## src/rtl/route_demux.sv

```systemverilog
// One-input, two-output registered demultiplexer: each accepted word lands in the output slot chosen by s_sel.
// Optional build macro ROUTE_DEMUX_CNT_EN adds saturating per-port downstream transfer counters.
module route_demux #(
  parameter int WIDTH = 32
) (
  input  logic             clk,
  input  logic             rst_n,
  input  logic             flush,
  input  logic             s_valid,
  output logic             s_ready,
  input  logic             s_sel,
  input  logic [WIDTH-1:0] s_data,
  output logic             m0_valid,
  input  logic             m0_ready,
  output logic [WIDTH-1:0] m0_data,
  output logic             m1_valid,
  input  logic             m1_ready,
  output logic [WIDTH-1:0] m1_data,
  output logic [1:0]       dbg_state
`ifdef ROUTE_DEMUX_CNT_EN
  ,
  output logic [15:0]      m0_count,
  output logic [15:0]      m1_count
`endif
);

  // Handshake: a transfer happens on a rising edge where valid && ready; valid never waits on ready,
  // and a FULL slot keeps its data stable until its own ready is seen.
  typedef enum logic {
    EMPTY = 1'b0,
    FULL  = 1'b1
  } slot_state_e;

  slot_state_e      state_q [2];
  slot_state_e      state_d [2];
  logic [WIDTH-1:0] data_q  [2];
  logic [1:0]       m_ready;
  logic [1:0]       take;
  logic [1:0]       pop;
  logic             sel_busy;
  logic             accept;

  assign m_ready = {m1_ready, m0_ready};

  // Only the selected slot gates s_ready; it may refill in the same cycle it drains.
  assign sel_busy = (state_q[s_sel] == FULL) && !m_ready[s_sel];
  assign s_ready  = rst_n && !flush && !sel_busy;
  assign accept   = s_valid && s_ready;

  always_comb begin
    take = '0;
    pop  = '0;
    for (int i = 0; i < 2; i++) begin
      state_d[i] = state_q[i];
      take[i]    = accept && (s_sel == i[0]);
      pop[i]     = (state_q[i] == FULL) && m_ready[i] && !flush;
      if (flush) begin
        state_d[i] = EMPTY;
      end else if (take[i]) begin
        state_d[i] = FULL;
      end else if (pop[i]) begin
        state_d[i] = EMPTY;
      end
    end
  end

  always_ff @(posedge clk or negedge rst_n) begin
    if (!rst_n) begin
      for (int i = 0; i < 2; i++) begin
        state_q[i] <= EMPTY;
        data_q[i]  <= '0;
      end
    end else begin
      for (int i = 0; i < 2; i++) begin
        state_q[i] <= state_d[i];
        if (take[i]) begin
          data_q[i] <= s_data;
        end
      end
    end
  end

  assign m0_valid  = (state_q[0] == FULL);
  assign m1_valid  = (state_q[1] == FULL);
  assign m0_data   = data_q[0];
  assign m1_data   = data_q[1];
  assign dbg_state = {state_q[1] == FULL, state_q[0] == FULL};

`ifdef ROUTE_DEMUX_CNT_EN
  // Counters survive flush; a handshake coinciding with flush is discarded and not counted.
  logic [15:0] cnt_q [2];

  always_ff @(posedge clk or negedge rst_n) begin
    if (!rst_n) begin
      for (int i = 0; i < 2; i++) begin
        cnt_q[i] <= '0;
      end
    end else begin
      for (int i = 0; i < 2; i++) begin
        if (pop[i] && (cnt_q[i] != 16'hFFFF)) begin
          cnt_q[i] <= cnt_q[i] + 16'd1;
        end
      end
    end
  end

  assign m0_count = cnt_q[0];
  assign m1_count = cnt_q[1];
`else
  // Transfer counters are not built in this configuration.
`endif

endmodule
```

## config.mk

```make
export PLATFORM = asap7
export DESIGN_NAME = route_demux
export DESIGN_NICKNAME = d
export VERILOG_FILES = /design/src/rtl/route_demux.sv
export SDC_FILE = /design/constraint.sdc
export NUM_CORES = 1
export LEC_CHECK = 0
export ABC_AREA = 1
export BUFFER_PORTS_ARGS = -buffer_cell BUFx4_ASAP7_75t_R
export CAP_MARGIN = 15
export CORE_MARGIN = 1
export CORE_UTILIZATION = 58
export CORNER = TC
export CTS_BUF_LIST = BUFx8_ASAP7_75t_R
export DETAILED_ROUTE_END_ITERATION = 8
export PLACE_DENSITY = 0.94
export SYNTH_ARGS = -nofsm -noshare
export SYNTH_HDL_FRONTEND = slang
export SYNTH_SLANG_ARGS = --single-unit
```

## constraint.sdc

```tcl
# times in ps, capacitances in fF
create_clock -name clk -period 380 [get_ports clk]
set_clock_uncertainty 10 [all_clocks]
set_input_delay 0 -clock clk [delete_from_list [all_inputs] [get_ports clk]]
set_output_delay 0 -clock clk [all_outputs]
set_load 0.5 [all_outputs]
```

# == Yosys cells after proc, flatten, opt, wreduce, memory -nomap -nowiden ==
# Cells that the tools add are included.
# op_classes
order_cmp,2
mux,11
bitwise_logic,2
reduce_logical,15
# op_table
op,n
1-bit two-way mux,11
1-bit logical AND,10
3-bit nonzero test,2
1-bit logical NOT,3
2-bit >= comparator (second input constant),1
1-bit by 2-bit < comparator with 1-bit output (second input constant),1
1-bit NOT with 2-bit output,1
1-bit NOT,1
# word_totals
reg_bits,66
in_bits,39
out_inout_bits,69
word_cells,34

# == Longest topological paths before layout ==
# Gate-level depths: netlist of run 1.
# depth
word_depth,11
ltp_mapped,7
mapped_depth_nobuf,6

# == Worst setup path after synthesis of run 1 ==
# No wires, ideal clock.
# synth_path
kind,reg2reg
from,register state_q (netlist bit m1_valid)
to,register data_q (netlist bit m1_data[14])
setup_time_ps,26.9
t_arrival_ps,213.7
t_required_ps,343.1
path_slack_ps,129.4
path_stages_with_launch,7
path_buffers,2
period_less_slack_ps,250.6
path_cell_list,DFFASRHQNx1 OR2x2 AND4x1 BUFx3 BUFx2 NAND2x1 OAI21x1
# synth_between
elab_chain_cells,8
# synth_rtl
item,line,text
from (decl),34,slot_state_e state_q [2];
"from (signal, indexed assignment)",75,state_q[i] <= state_d[i];
1-bit two-way mux (not written as such) (3 in a row),46,assign sel_busy = (state_q[s_sel] == FULL) && !m_ready[s_sel];
1-bit logical AND,46,
1-bit logical NOT,47,assign s_ready = rst_n && !flush && !sel_busy;
1-bit logical AND,47,
1-bit logical AND,48,assign accept = s_valid && s_ready;
1-bit logical AND,55,take[i] = accept && (s_sel == i[0]);
"to (signal, indexed assignment)",77,data_q[i] <= s_data;
to (decl),36,logic [WIDTH-1:0] data_q [2];
# No other way between the ends. The select of a mux whose other input is x is not followed.
# A chain may end at the register's enable or synchronous reset.

# == Final worst setup path of run 1 ==
# layout_path
from,register state_q (netlist bit m0_valid)
to,register data_q (netlist bit m0_data[13])
# Same word-level chain as after synthesis.

==> summary.md, run 1 <==
| Metric | Value |
|---|---|
| Fin. Hold Viols | 0 |
| Htree depth | 3 |
| FF+latch count, synth | 66 |
| Setup Viol. Count Final | 0 |
| Final Worst Setup Slack | 81.4 ps |
| Fmax | 3350 MHz |
| Max Cap Viol | 0 |
| Post-Place Setup Slack | 88.8 ps |
| DPL Wire Length | 772 um |
| Port buffer count | 107 |
| Post-Route WL | 1.14 mm |
| Most frequent cells in the layout | 107 x BUFx4, 80 x BUFx2, 71 x INVx1 |
| Row count | 34 |
| Chip width | 11.4 um |
| Layout fillers | 292 |
| Fin crit period | 299 ps |
| Clock transition at path regs | 16 ps |
| First-pass iteration count of the detailed router | 4 |
| Most common cell after layout, fill and taps aside | BUFx4 |
| # hold bufs at CTS | 80 |
| Synthesized area | 50.9 um^2 |
| First-pass GRT wire length | 1.84 mm |
| Lkg Pwr | 0.0535 uW |
| Initial Util | 0.597 |
| Crit-path slowest cell | DFFASRHQNx1 |
| Sw frac | 0.314 |
| Vias | 3745 |
| CP Data Required Time | 404 ps |
| Crit-path cells | OAI21x1 > AOI21x1 > NAND3x2 > BUFx6f > NOR2x1 > NOR2x1 |
| HP Class | in2reg |
| Peak VDD IR | 3.54 mV |
| Initial DRC Count | 50 |
| CP Capture Type | flip-flop |
| Syn Inst Count | 329 |
| Power Density | 9400 nW/um^2 |
| Post-route DRC | 0 |
| Register area | 25.0 um^2 |
| GR Overflow Total | 0 |
| Clk Latency, worst-skew pair | 52 ps |
| DIE AREA | 129 um^2 |
| Yosys cell types | 17 |
| Slew Limit Fails | 0 |
| WL per Instance | 1.74 um |
| RSZ-0062 raised after global routing | no |
| CTS tree | built |
| # diodes | 0 |
| Vias in the first global route | 3826 |
| Switch Pwr | 217 uW |
| Comb pwr share | 0.348 |
| Longest Clk Path Bufs | 2 |
| Slew HR | 0.514 |
| DIE HEIGHT | 11.4 um |
| Root Buffer Master | BUFx8 |
| # resized after CTS | 0 |
| Routed Antenna Nets | 0 |
| Crit-path most repeated cell | NOR2x1 |
| Share of layout cells above drive strength 1 | 0.462 |
| Sink Count | 66 |
| Yosys warning count | 1 |
| P&R area growth vs syn | 44.5% |
| Seq/Total Area, Yosys | 0.492 |
| Inserted Clock Buffers | 9 |
| Internal power | 474 uW |
| Largest net degree at the start of global routing | 45 |
| Startpoint types | flip-flop |
| CP max FO | 12 |
| Setup TNS | 0 ps |
| GPL Wtd Cong | 0.523 |
| Avg Inst Size Synth | 0.155 um^2 |
| Setup Fix Bufs, Post-CTS | 0 |
| Status | finished clean |
| I/O pin cnt | 108 |
| Clock network power share | 0.260 |
| Tot GR Track Use | 0.114 |
| Crit path DAT | 323 ps |
| WS Path Type | reg2reg |
| Multi-input gate area | 20.7 um^2 |
| Slowest stage delay, CP | 72 ps |
| Worst-margin pin slew | 155 ps |
| Total core area | 85.3 um^2 |
| Crit-path leading delay family | simple AND/OR/NAND/NOR gates |
| Seq pwr share | 0.391 |
| Vias/cell | 5.74 |
| Crit share post-route | 0.786 |
| # nets final | 619 |
| CP Buf/Inv Count | 1 |
tightest hold or removal path: stages:
cell	delay (ps)
BUFx2	15
BUFx4	24
BUFx2	22
NOR2x2	11
NOR2x2	8
path summary, 6_finish.rpt:
path                                  start     endpoint  slack (ps)  depth (start not counted)
worst max-delay path               m0_valid  m0_data[13]          81                          6
worst min-delay path              s_data[9]   m0_data[9]           1                          5
worst max register to register     m0_valid  m0_data[13]          81                          6
worst min register to register  m1_data[28]  m1_data[28]          46                          1
max in group asynchronous             rst_n  m1_data[27]         309                          4
min in group asynchronous             rst_n  m1_data[12]          10                          4
cell usage after synthesis:
library cell / number / area share
INVx1: 71 / 0.061
DFFASRHQNx1: 66 / 0.49
NOR2x2: 58 / 0.17
OAI21x1: 35 / 0.080
AOI21x1: 33 / 0.076
NAND2x1: 33 / 0.057
BUFx2: 14 / 0.020
NOR2x1: 8 / 0.014
BUFx12f: 3 / 0.015
AND4x1: 1 / 0.0020
AO21x1: 1 / 0.0017
AOI211x1: 1 / 0.0034
BUFx3: 1 / 0.0017
INVx6: 1 / 0.0023
NAND3x2: 1 / 0.0057
OR2x2: 1 / 0.0017
TIEHIx1: 1 / 0.00086
cell families (layout without fill, tap and decap cells):
| logic type | count (synthesis) | in the layout | share of synthesized area |
|---|---|---|---|
| compound gates | 70 | 70 | 0.161 |
| other cells | 1 | 66 | 0.000859 |
| flops | 66 | 66 | 0.492 |
| buf+inv | 90 | 281 | 0.101 |
| simple gates | 102 | 102 | 0.246 |
area by class of cell:
| class | count | share of cell area |
|---|---|---|
| clock buffer | 10 | 0.0238 |
| inverter | 72 | 0.0438 |
| tap | 68 | 0.0270 |
| timing repair buffer | 193 | 0.237 |
| sequential | 66 | 0.340 |
| multi-input combinational | 172 | 0.282 |
| clock inverter | 6 | 0.00674 |
| tie | 66 | 0.0393 |
stage by stage:
| step | area [um^2] | cells | hold slack, ps | total power, uW | utilization |
|---|---|---|---|---|---|
| floorplan | 53.7 | 394 | -31.2 | 385 | - |
| global placement | 65.4 | 557 | 5.44 | 496 | 0.768 |
| detailed placement | 65.4 | 557 | 3.27 | 502 | 0.768 |
| CTS | 73.5 | 653 | 1.29 | 690 | 0.862 |
| global route | 73.5 | 653 | 1.66 | 712 | 0.862 |
| finish | 73.5 | 653 | 1.37 | 691 | 0.862 |
power by group through the flow:
| stage | combinational, uW | clock [uW] | sequential (uW) |
|---|---|---|---|
| after floorplan | 114 | 0 | 271 |
| after global placement | 223 | 0 | 273 |
| after detailed placement | 227 | 0 | 274 |
| after CTS | 241 | 179 | 270 |
| after global routing | 253 | 186 | 273 |
| final | 241 | 180 | 271 |
sequential cells by signal (all words and copies together) (netlist names):
| signal | count |
|---|---|
| m1_valid | 1 |
| m1_data | 32 |
| m0_valid | 1 |
| m0_data | 32 |
per-layer routing:
metal,track usage,wire length [um],vias to the layer above
M4,0.0361,123,66
M6,0,0,0
M7,0,0,-
M2,0.224,341,2007
M1,-,-,1408
M3,0.258,620,264
M5,0.0368,52,0
Power figures use the tool's default switching activity.
==> inputs of run 2 (changes only) <==
- CORE_UTILIZATION: 58 -> 55
- PLACE_DENSITY: 0.94 -> 0.9
- clock period: 380 -> 310 ps (I/O delays scaled with it)
==> run 2 against run 1 <==
  * Core utilization decreased by 3.9 points
  * Register-to-register slack got worse by 66 ps
  * First-iteration DRC count increased by 12%
  * Count of clock-buffer cells in the layout increased by 2
  * Cell count increased by 1.7%
  * Via count increased by 0.29%
  * Sequential power increased by 23%
  * Highest routed layer unchanged
==> summary.md, run 2 (synthesis gave the netlist of run 1 again) <==
| Metric | Value |
|---|---|
| Inserted Clock Buffers | 9 (unchanged) |
| Final core occ | 0.823 (was 0.862) |
| Vias/cell | 5.66 (was 5.74) |
| CP Data Required Time | 335 ps (was 404 ps) |
| Vias | 3756 (was 3745) |
| Share of layout cells above drive strength 1 | 0.468 (was 0.462) |
| R2R depth | 7 (was 6) |
| Crit path DAT | 320 ps (was 323 ps) |
| GPL Wtd Cong | 0.545 (was 0.523) |
| Lkg Pwr | 0.0538 uW (was 0.0535 uW) |
| Register area | 25.0 um^2 (unchanged) |
| Slew Limit Fails | 0 (unchanged) |
| CTS tree | built (unchanged) |
| Non-Filler Instances | 664 (was 653) |
| RR Startpoint | m1_valid (was m0_valid) |
| Overall Power | 863 uW (was 691 uW) |
| Row count | 35 (was 34) |
| Most frequent cells in the layout | 107 x BUFx4, 87 x BUFx2, 72 x INVx1 (was 107 x BUFx4, 80 x BUFx2, 71 x INVx1) |
| Status | finished clean (unchanged) |
| Setup Fix Bufs, Post-CTS | 0 (unchanged) |
| Startpoint types | flip-flop (unchanged) |
| HP Class | in2reg (unchanged) |
| Hold wc startpoint | s_data[4] (was s_data[9]) |
| # nets final | 629 (was 619) |
| Fin crit period | 295 ps (was 299 ps) |
| Longest Clk Path Bufs | 2 (unchanged) |
| Root Buffer Master | BUFx8 (unchanged) |
| I/O pin cnt | 108 (unchanged) |
| Worst hold path depth | 5 (unchanged) |
| Worst-margin pin slew | 146 ps (was 155 ps) |
| DIE AREA | 135 um^2 (was 129 um^2) |
| Max Cap Viol | 0 (unchanged) |
| Vias in the first global route | 3871 (was 3826) |
| Crit share post-route | 0.952 (was 0.786) |
| Slew HR | 0.543 (was 0.514) |
| Placed cell count | 562 (was 557) |
| Initial Util | 0.564 (was 0.597) |
| Reg2Reg Setup Slack | 15 ps (was 81 ps) |
| DIE HEIGHT | 11.6 um (was 11.4 um) |
| Total core area | 90.3 um^2 (was 85.3 um^2) |
| R2R Path End | m0_data[13] (unchanged) |
| First-pass GRT wire length | 1.82 mm (was 1.84 mm) |
| Setup Viol. Count Final | 0 (unchanged) |
| Most common cell after layout, fill and taps aside | BUFx4 (unchanged) |
| First-pass iteration count of the detailed router | 3 (was 4) |
| Fin. Hold Viols | 0 (unchanged) |
| M4 routed WL | 103 um (was 123 um) |
| P&R area growth vs syn | 46.0% (was 44.5%) |
| Largest net degree at the start of global routing | 48 (was 45) |
| Chip width | 11.6 um (was 11.4 um) |
| Top Metal Used | M5 (unchanged) |
| Setup TNS | 0 ps (unchanged) |
| CP Capture Type | flip-flop (unchanged) |
| WL per Instance | 1.65 um (was 1.74 um) |
| GR Overflow Total | 0 (unchanged) |
| Clock transition at path regs | 15 ps (was 16 ps) |
| Peak VDD IR | 3.91 mV (was 3.54 mV) |
| Initial DRC Count | 56 (was 50) |
| WS Path Type | reg2reg (unchanged) |
| Final hold slack | 2.23 ps (was 1.37 ps) |
| RSZ-0062 raised after global routing | no (unchanged) |
| Routed Antenna Nets | 0 (unchanged) |
| Sink Count | 66 (unchanged) |
| Fmax | 3390 MHz (was 3350 MHz) |
| Clk Latency, worst-skew pair | 52 ps (about the same) |
| # diodes | 0 (unchanged) |
| Tot GR Track Use | 0.105 (was 0.114) |
| Post-route DRC | 0 (unchanged) |
| Power Density | 11600 nW/um^2 (was 9400 nW/um^2) |
| Htree depth | 3 (unchanged) |
| CP max FO | 28 (was 12) |
| M3 WL | 574 um (was 620 um) |
| Port buffer count | 107 (unchanged) |
| Post-Route WL | 1.10 mm (was 1.14 mm) |
| Crit path capture | m0_data[13] (unchanged) |
| WL M2 | 362 um (was 341 um) |
| Multi-input gate area | 20.7 um^2 (unchanged) |
| Crit path from | m1_valid (was m0_valid) |
| DPL Wire Length | 777 um (was 772 um) |
| Layout fillers | 374 (was 292) |
==> run 2: changes by cell type in the layout (fill, tap and decap cells not counted) <==
cell and delta:
BUFx2 +7, BUFx3 +4, BUFx6f -1, BUFx8 +2, INVx1 +1, INVx4 -3, INVx5 -1
==> run 2: report_power, final <==
| group | internal [uW] | leakage (uW) | switching (uW) |
|---|---|---|---|
| Combinational | 175 | 0.0390 | 133 |
| Sequential | 300 | 0.0118 | 31.8 |
| Clock | 133 | 0.00302 | 89.6 |
| Total | 608 | 0.0538 | 254 |
==> run 2: final cells by class <==
type | count | area share
sequential | 66 | 0.337
multi-input combinational | 172 | 0.279
timing repair buffer | 203 | 0.244
inverter | 72 | 0.0434
tie | 66 | 0.0388
clock buffer | 12 | 0.0282
tap | 70 | 0.0275
clock inverter | 3 | 0.00235
==> run 2: critical path, cell delays in order, from the launching register on <==
cell,delay [ps]
DFFASRHQNx1,69
OAI21x1,26
AOI21x1,24
NAND3x2,19
BUFx6f,53
NOR2x1,26
NOR2x1,14
BUFx2,20
==> run 2: through the flow <==
stage | setup slack (ps) | instance area [um^2]
after floorplan | 59.4 | 53.7
after global placement | 48.2 | 65.7
after detailed placement | 38.2 | 65.7
after CTS | 23.4 | 74.3
after global routing | 4.92 | 74.3
final | 15.0 | 74.3
==> run 2: repair_timing <==
| item | CTS | global route |
|---|---|---|
| resized for setup | 0 | 0 |
| endpoints found under the hold margin | 85 | 0 |
| hold buffers | 87 | 0 |
==> run 2: routing by layer <==
layer	GRT usage	up-vias
M1	-	1427
M2	0.214	2015
M3	0.224	244
M4	0.0375	70
M5	0.0358	0
M6	0	0
M7	0	-
==> run 2: how the worst min path moves through the flow <==
stage	end	slack, ps
detailed placement	m1_valid	3
CTS	m0_data[6]	2
finish	m0_data[4]	2
global route	m0_data[2]	2
floorplan	m0_data[0]	-31
global placement	m1_valid	2
==> inputs of run 3 (changes only) <==
- ABC_AREA: 1 -> default
- CAP_MARGIN: 15 -> default
- CORE_UTILIZATION: 55 -> 53
- clock period: 310 -> 330 ps (I/O delays scaled with it)
==> run 3 against run 2 <==
  * Die area fell by 11%
  * Cell count down 8.7%
  * Critical path type unchanged
  * Total power shrank 13%
  * Hold slack worse by 0.68 ps
==> summary.md, run 3 <==
| Metric | Value |
|---|---|
| Peak VDD IR | 4.35 mV (was 3.91 mV) |
| Vias in the first global route | 3263 (was 3871) |
| Worst-margin pin slew | 225 ps (was 146 ps) |
| M3 WL | 469 um (was 574 um) |
| CP Capture Type | flip-flop (unchanged) |
| Longest Clk Path Bufs | 2 (unchanged) |
| DIE AREA | 120 um^2 (was 135 um^2) |
| Slowest stage delay, CP | 65 ps (was 69 ps) |
| Biggest area consumer among synthesized cells | DFFASRHQNx1 (unchanged) |
| Overall Power | 747 uW (was 863 uW) |
| Port buffer count | 107 (unchanged) |
| # resized after CTS | 0 (unchanged) |
| First-pass GRT wire length | 1.54 mm (was 1.82 mm) |
| Top Metal Used | M5 (unchanged) |
| Multi-input gate area | 12.7 um^2 (was 20.7 um^2) |
| Tot GR Track Use | 0.0993 (was 0.105) |
| Fin crit period | 288 ps (was 295 ps) |
| Reg2Reg Setup Slack | 42 ps (was 15 ps) |
| Initial Util | 0.552 (was 0.564) |
| Post-Place Setup Slack | 51.6 ps (was 38.2 ps) |
| Status | finished clean (unchanged) |
| Yosys cell types | 19 (was 17) |
| Post-route DRC | 0 (unchanged) |
| Syn Inst Count | 292 (was 329) |
| CP Buf/Inv Count | 1 (was 2) |
| Startpoint types | flip-flop (unchanged) |
| Routed Antenna Nets | 0 (unchanged) |
| HP Class | in2async (was in2reg) |
| Crit-path slowest cell | DFFASRHQNx1 (unchanged) |
| Inserted Clock Buffers | 9 (unchanged) |
| Crit share post-route | 0.872 (was 0.952) |
| Sink Count | 66 (unchanged) |
| Chip width | 11.0 um (was 11.6 um) |
| CP Data Required Time | 354 ps (was 335 ps) |
| # diodes | 0 (unchanged) |
| Top cell type's share of synthesized area | 0.589 (was 0.492) |
| Main synth FF type | DFFASRHQNx1 (unchanged) |
| Cell with the most instances after synthesis | INVx1 (unchanged) |
| Synth async-reset ratio | 1.00 (unchanged) |
| Clk Latency, worst-skew pair | 52 ps (about the same) |
| Most common cell after layout, fill and taps aside | BUFx4 (unchanged) |
| Slew Limit Fails | 0 (unchanged) |
| Root Buffer Master | BUFx8 (unchanged) |
| CP Depth | 5 (was 7) |
| Vias | 3392 (was 3756) |
| Fmax | 3470 MHz (was 3390 MHz) |
| M4 routed WL | 115 um (was 103 um) |
| Lkg Pwr | 0.0466 uW (was 0.0538 uW) |
| DPL Wire Length | 610 um (was 777 um) |
| R2R Path End | m0_data[17] (was m0_data[13]) |
| Avg Inst Size Synth | 0.145 um^2 (was 0.155 um^2) |
| Setup Viol. Count Final | 0 (unchanged) |
| Synth cell count leaders | 71 x INVx1, 66 x DFFASRHQNx1, 33 x NOR2x1 (was 71 x INVx1, 66 x DFFASRHQNx1, 58 x NOR2x2) |
| Htree depth | 3 (unchanged) |
| Crit path DAT | 312 ps (was 320 ps) |
| Crit-path cells | NOR2x1 > OR5x1 > BUFx3 > NAND2x1 > OA21x2 (was OAI21x1 > AOI21x1 > NAND3x2 > BUFx6f > NOR2x1 > NOR2x1 > BUFx2) |
| Synthesized area | 42.5 um^2 (was 50.9 um^2) |
| Slew HR | 0.296 (was 0.543) |
| Row count | 32 (was 35) |
| P&R area growth vs syn | 51.8% (was 46.0%) |
| FF+latch count, synth | 66 (unchanged) |
| WL M2 | 320 um (was 362 um) |
| Initial DRC Count | 84 (was 56) |
| GPL Wtd Cong | 0.549 (was 0.545) |
| Largest net degree at the start of global routing | 68 (was 48) |
| WL per Instance | 1.57 um (was 1.65 um) |
| Crit path from | m0_valid (was m1_valid) |
| Setup TNS | 0 ps (unchanged) |
| Clock transition at path regs | 15 ps (about the same) |
| Seq/Total Area, Yosys | 0.589 (was 0.492) |
| CP max FO | 42 (was 28) |
| First-pass iteration count of the detailed router | 3 (unchanged) |
| Total core area | 77.0 um^2 (was 90.3 um^2) |
| Max Cap Viol | 0 (unchanged) |
| WS Path Type | reg2reg (unchanged) |
| Layout fillers | 319 (was 374) |
| Register area | 25.0 um^2 (unchanged) |
| CTS tree | built (unchanged) |
| Fin. Hold Viols | 0 (unchanged) |
| Most frequent cells in the layout | 107 x BUFx4, 74 x BUFx2, 72 x INVx1 (was 107 x BUFx4, 87 x BUFx2, 72 x INVx1) |
| Post-Route WL | 952 um (was 1.10 mm) |
| Yosys warning count | 1 (unchanged) |
| RR Startpoint | m0_valid (was m1_valid) |
| Crit path capture | m0_data[17] (was m0_data[13]) |
| Vias/cell | 5.60 (was 5.66) |
| Synth top area cells | DFFASRHQNx1 59%, OA21x2 7.7%, INVx1 7.3%, NOR2x1 6.8%, AO21x1 6.6% (was DFFASRHQNx1 49%, NOR2x2 17%, OAI21x1 8.0%, AOI21x1 7.6%, INVx1 6.1%) |
| Crit-path leading delay family | simple AND/OR/NAND/NOR gates (was buffers and inverters) |
| R2R depth | 5 (was 7) |
| I/O pin cnt | 108 (unchanged) |
| GR Overflow Total | 0 (unchanged) |
| RSZ-0062 raised after global routing | no (unchanged) |
| DIE HEIGHT | 11.0 um (was 11.6 um) |
| Power Density | 11600 nW/um^2 (about the same) |
| Final hold slack | 1.55 ps (was 2.23 ps) |
| # nets final | 576 (was 629) |
| Final Worst Setup Slack | 42.1 ps (was 15.0 ps) |
| Share of layout cells above drive strength 1 | 0.437 (was 0.468) |
==> run 3: cell count changes after synthesis, sizes merged, moves of 2 or more <==
cell   delta
AOI21    -33
OAI21    -34
BUF       -2
NOR2     -33
OA21     +32
AO21     +31
OA211     +2
==> run 3: layer usage <==
metal  track usage  vias up
M7               0        -
M6               0        0
M5          0.0376        0
M4          0.0429       59
M3           0.201      260
M2           0.207     1780
M1               -     1293
==> run 3: metrics by stage <==
stage | utilization | instances | cell area, um^2
after detailed placement | 0.739 | 516 | 56.9
after global routing | 0.837 | 606 | 64.5
final | 0.837 | 606 | 64.5
after floorplan | - | 357 | 45.3
after global placement | 0.739 | 516 | 56.9
after CTS | 0.837 | 606 | 64.5
==> run 3: kinds of logic (layout without fill, tap and decap cells) <==
logic type	Yosys count	after routing	synth area share
compound gates	68	68	0.155
flops	66	66	0.589
other cells	1	66	0.00103
simple gates	70	70	0.145
buf+inv	87	272	0.110
==> run 3: tightest hold or removal path: stages <==
cell,delay (ps)
BUFx2,13
BUFx4,23
BUFx3,70
==> run 3: worst min-delay path by stage <==
stage	cells past startpoint	from	endpoint	slack, ps
floorplan	0	rst_n	m0_data[0]	-31
global route	4	s_data[28]	m1_data[28]	0.4
detailed placement	2	flush	m0_valid	10
global placement	2	flush	m0_valid	10
CTS	4	s_data[13]	m1_data[13]	0.6
finish	3	rst_n	m1_valid	2
==> run 3: layout make-up <==
cell class | count | share of cell area
sequential | 66 | 0.388
timing repair buffer | 185 | 0.259
multi-input combinational | 138 | 0.197
inverter | 71 | 0.0482
tie | 66 | 0.0448
tap | 64 | 0.0290
clock buffer | 10 | 0.0271
clock inverter | 6 | 0.00611
==> run 3: timing repair <==
item | 4_1_cts | 5_1_grt
endpoints found under the hold margin | 71 | 0
hold buffers | 74 | 0
setup buffers | 0 | 0
==> run 3: power breakdown <==
group	internal, uW	total (uW)	switching, uW
logic	158	237	79.2
clock network	108	197	88.9
registers	274	312	38.0
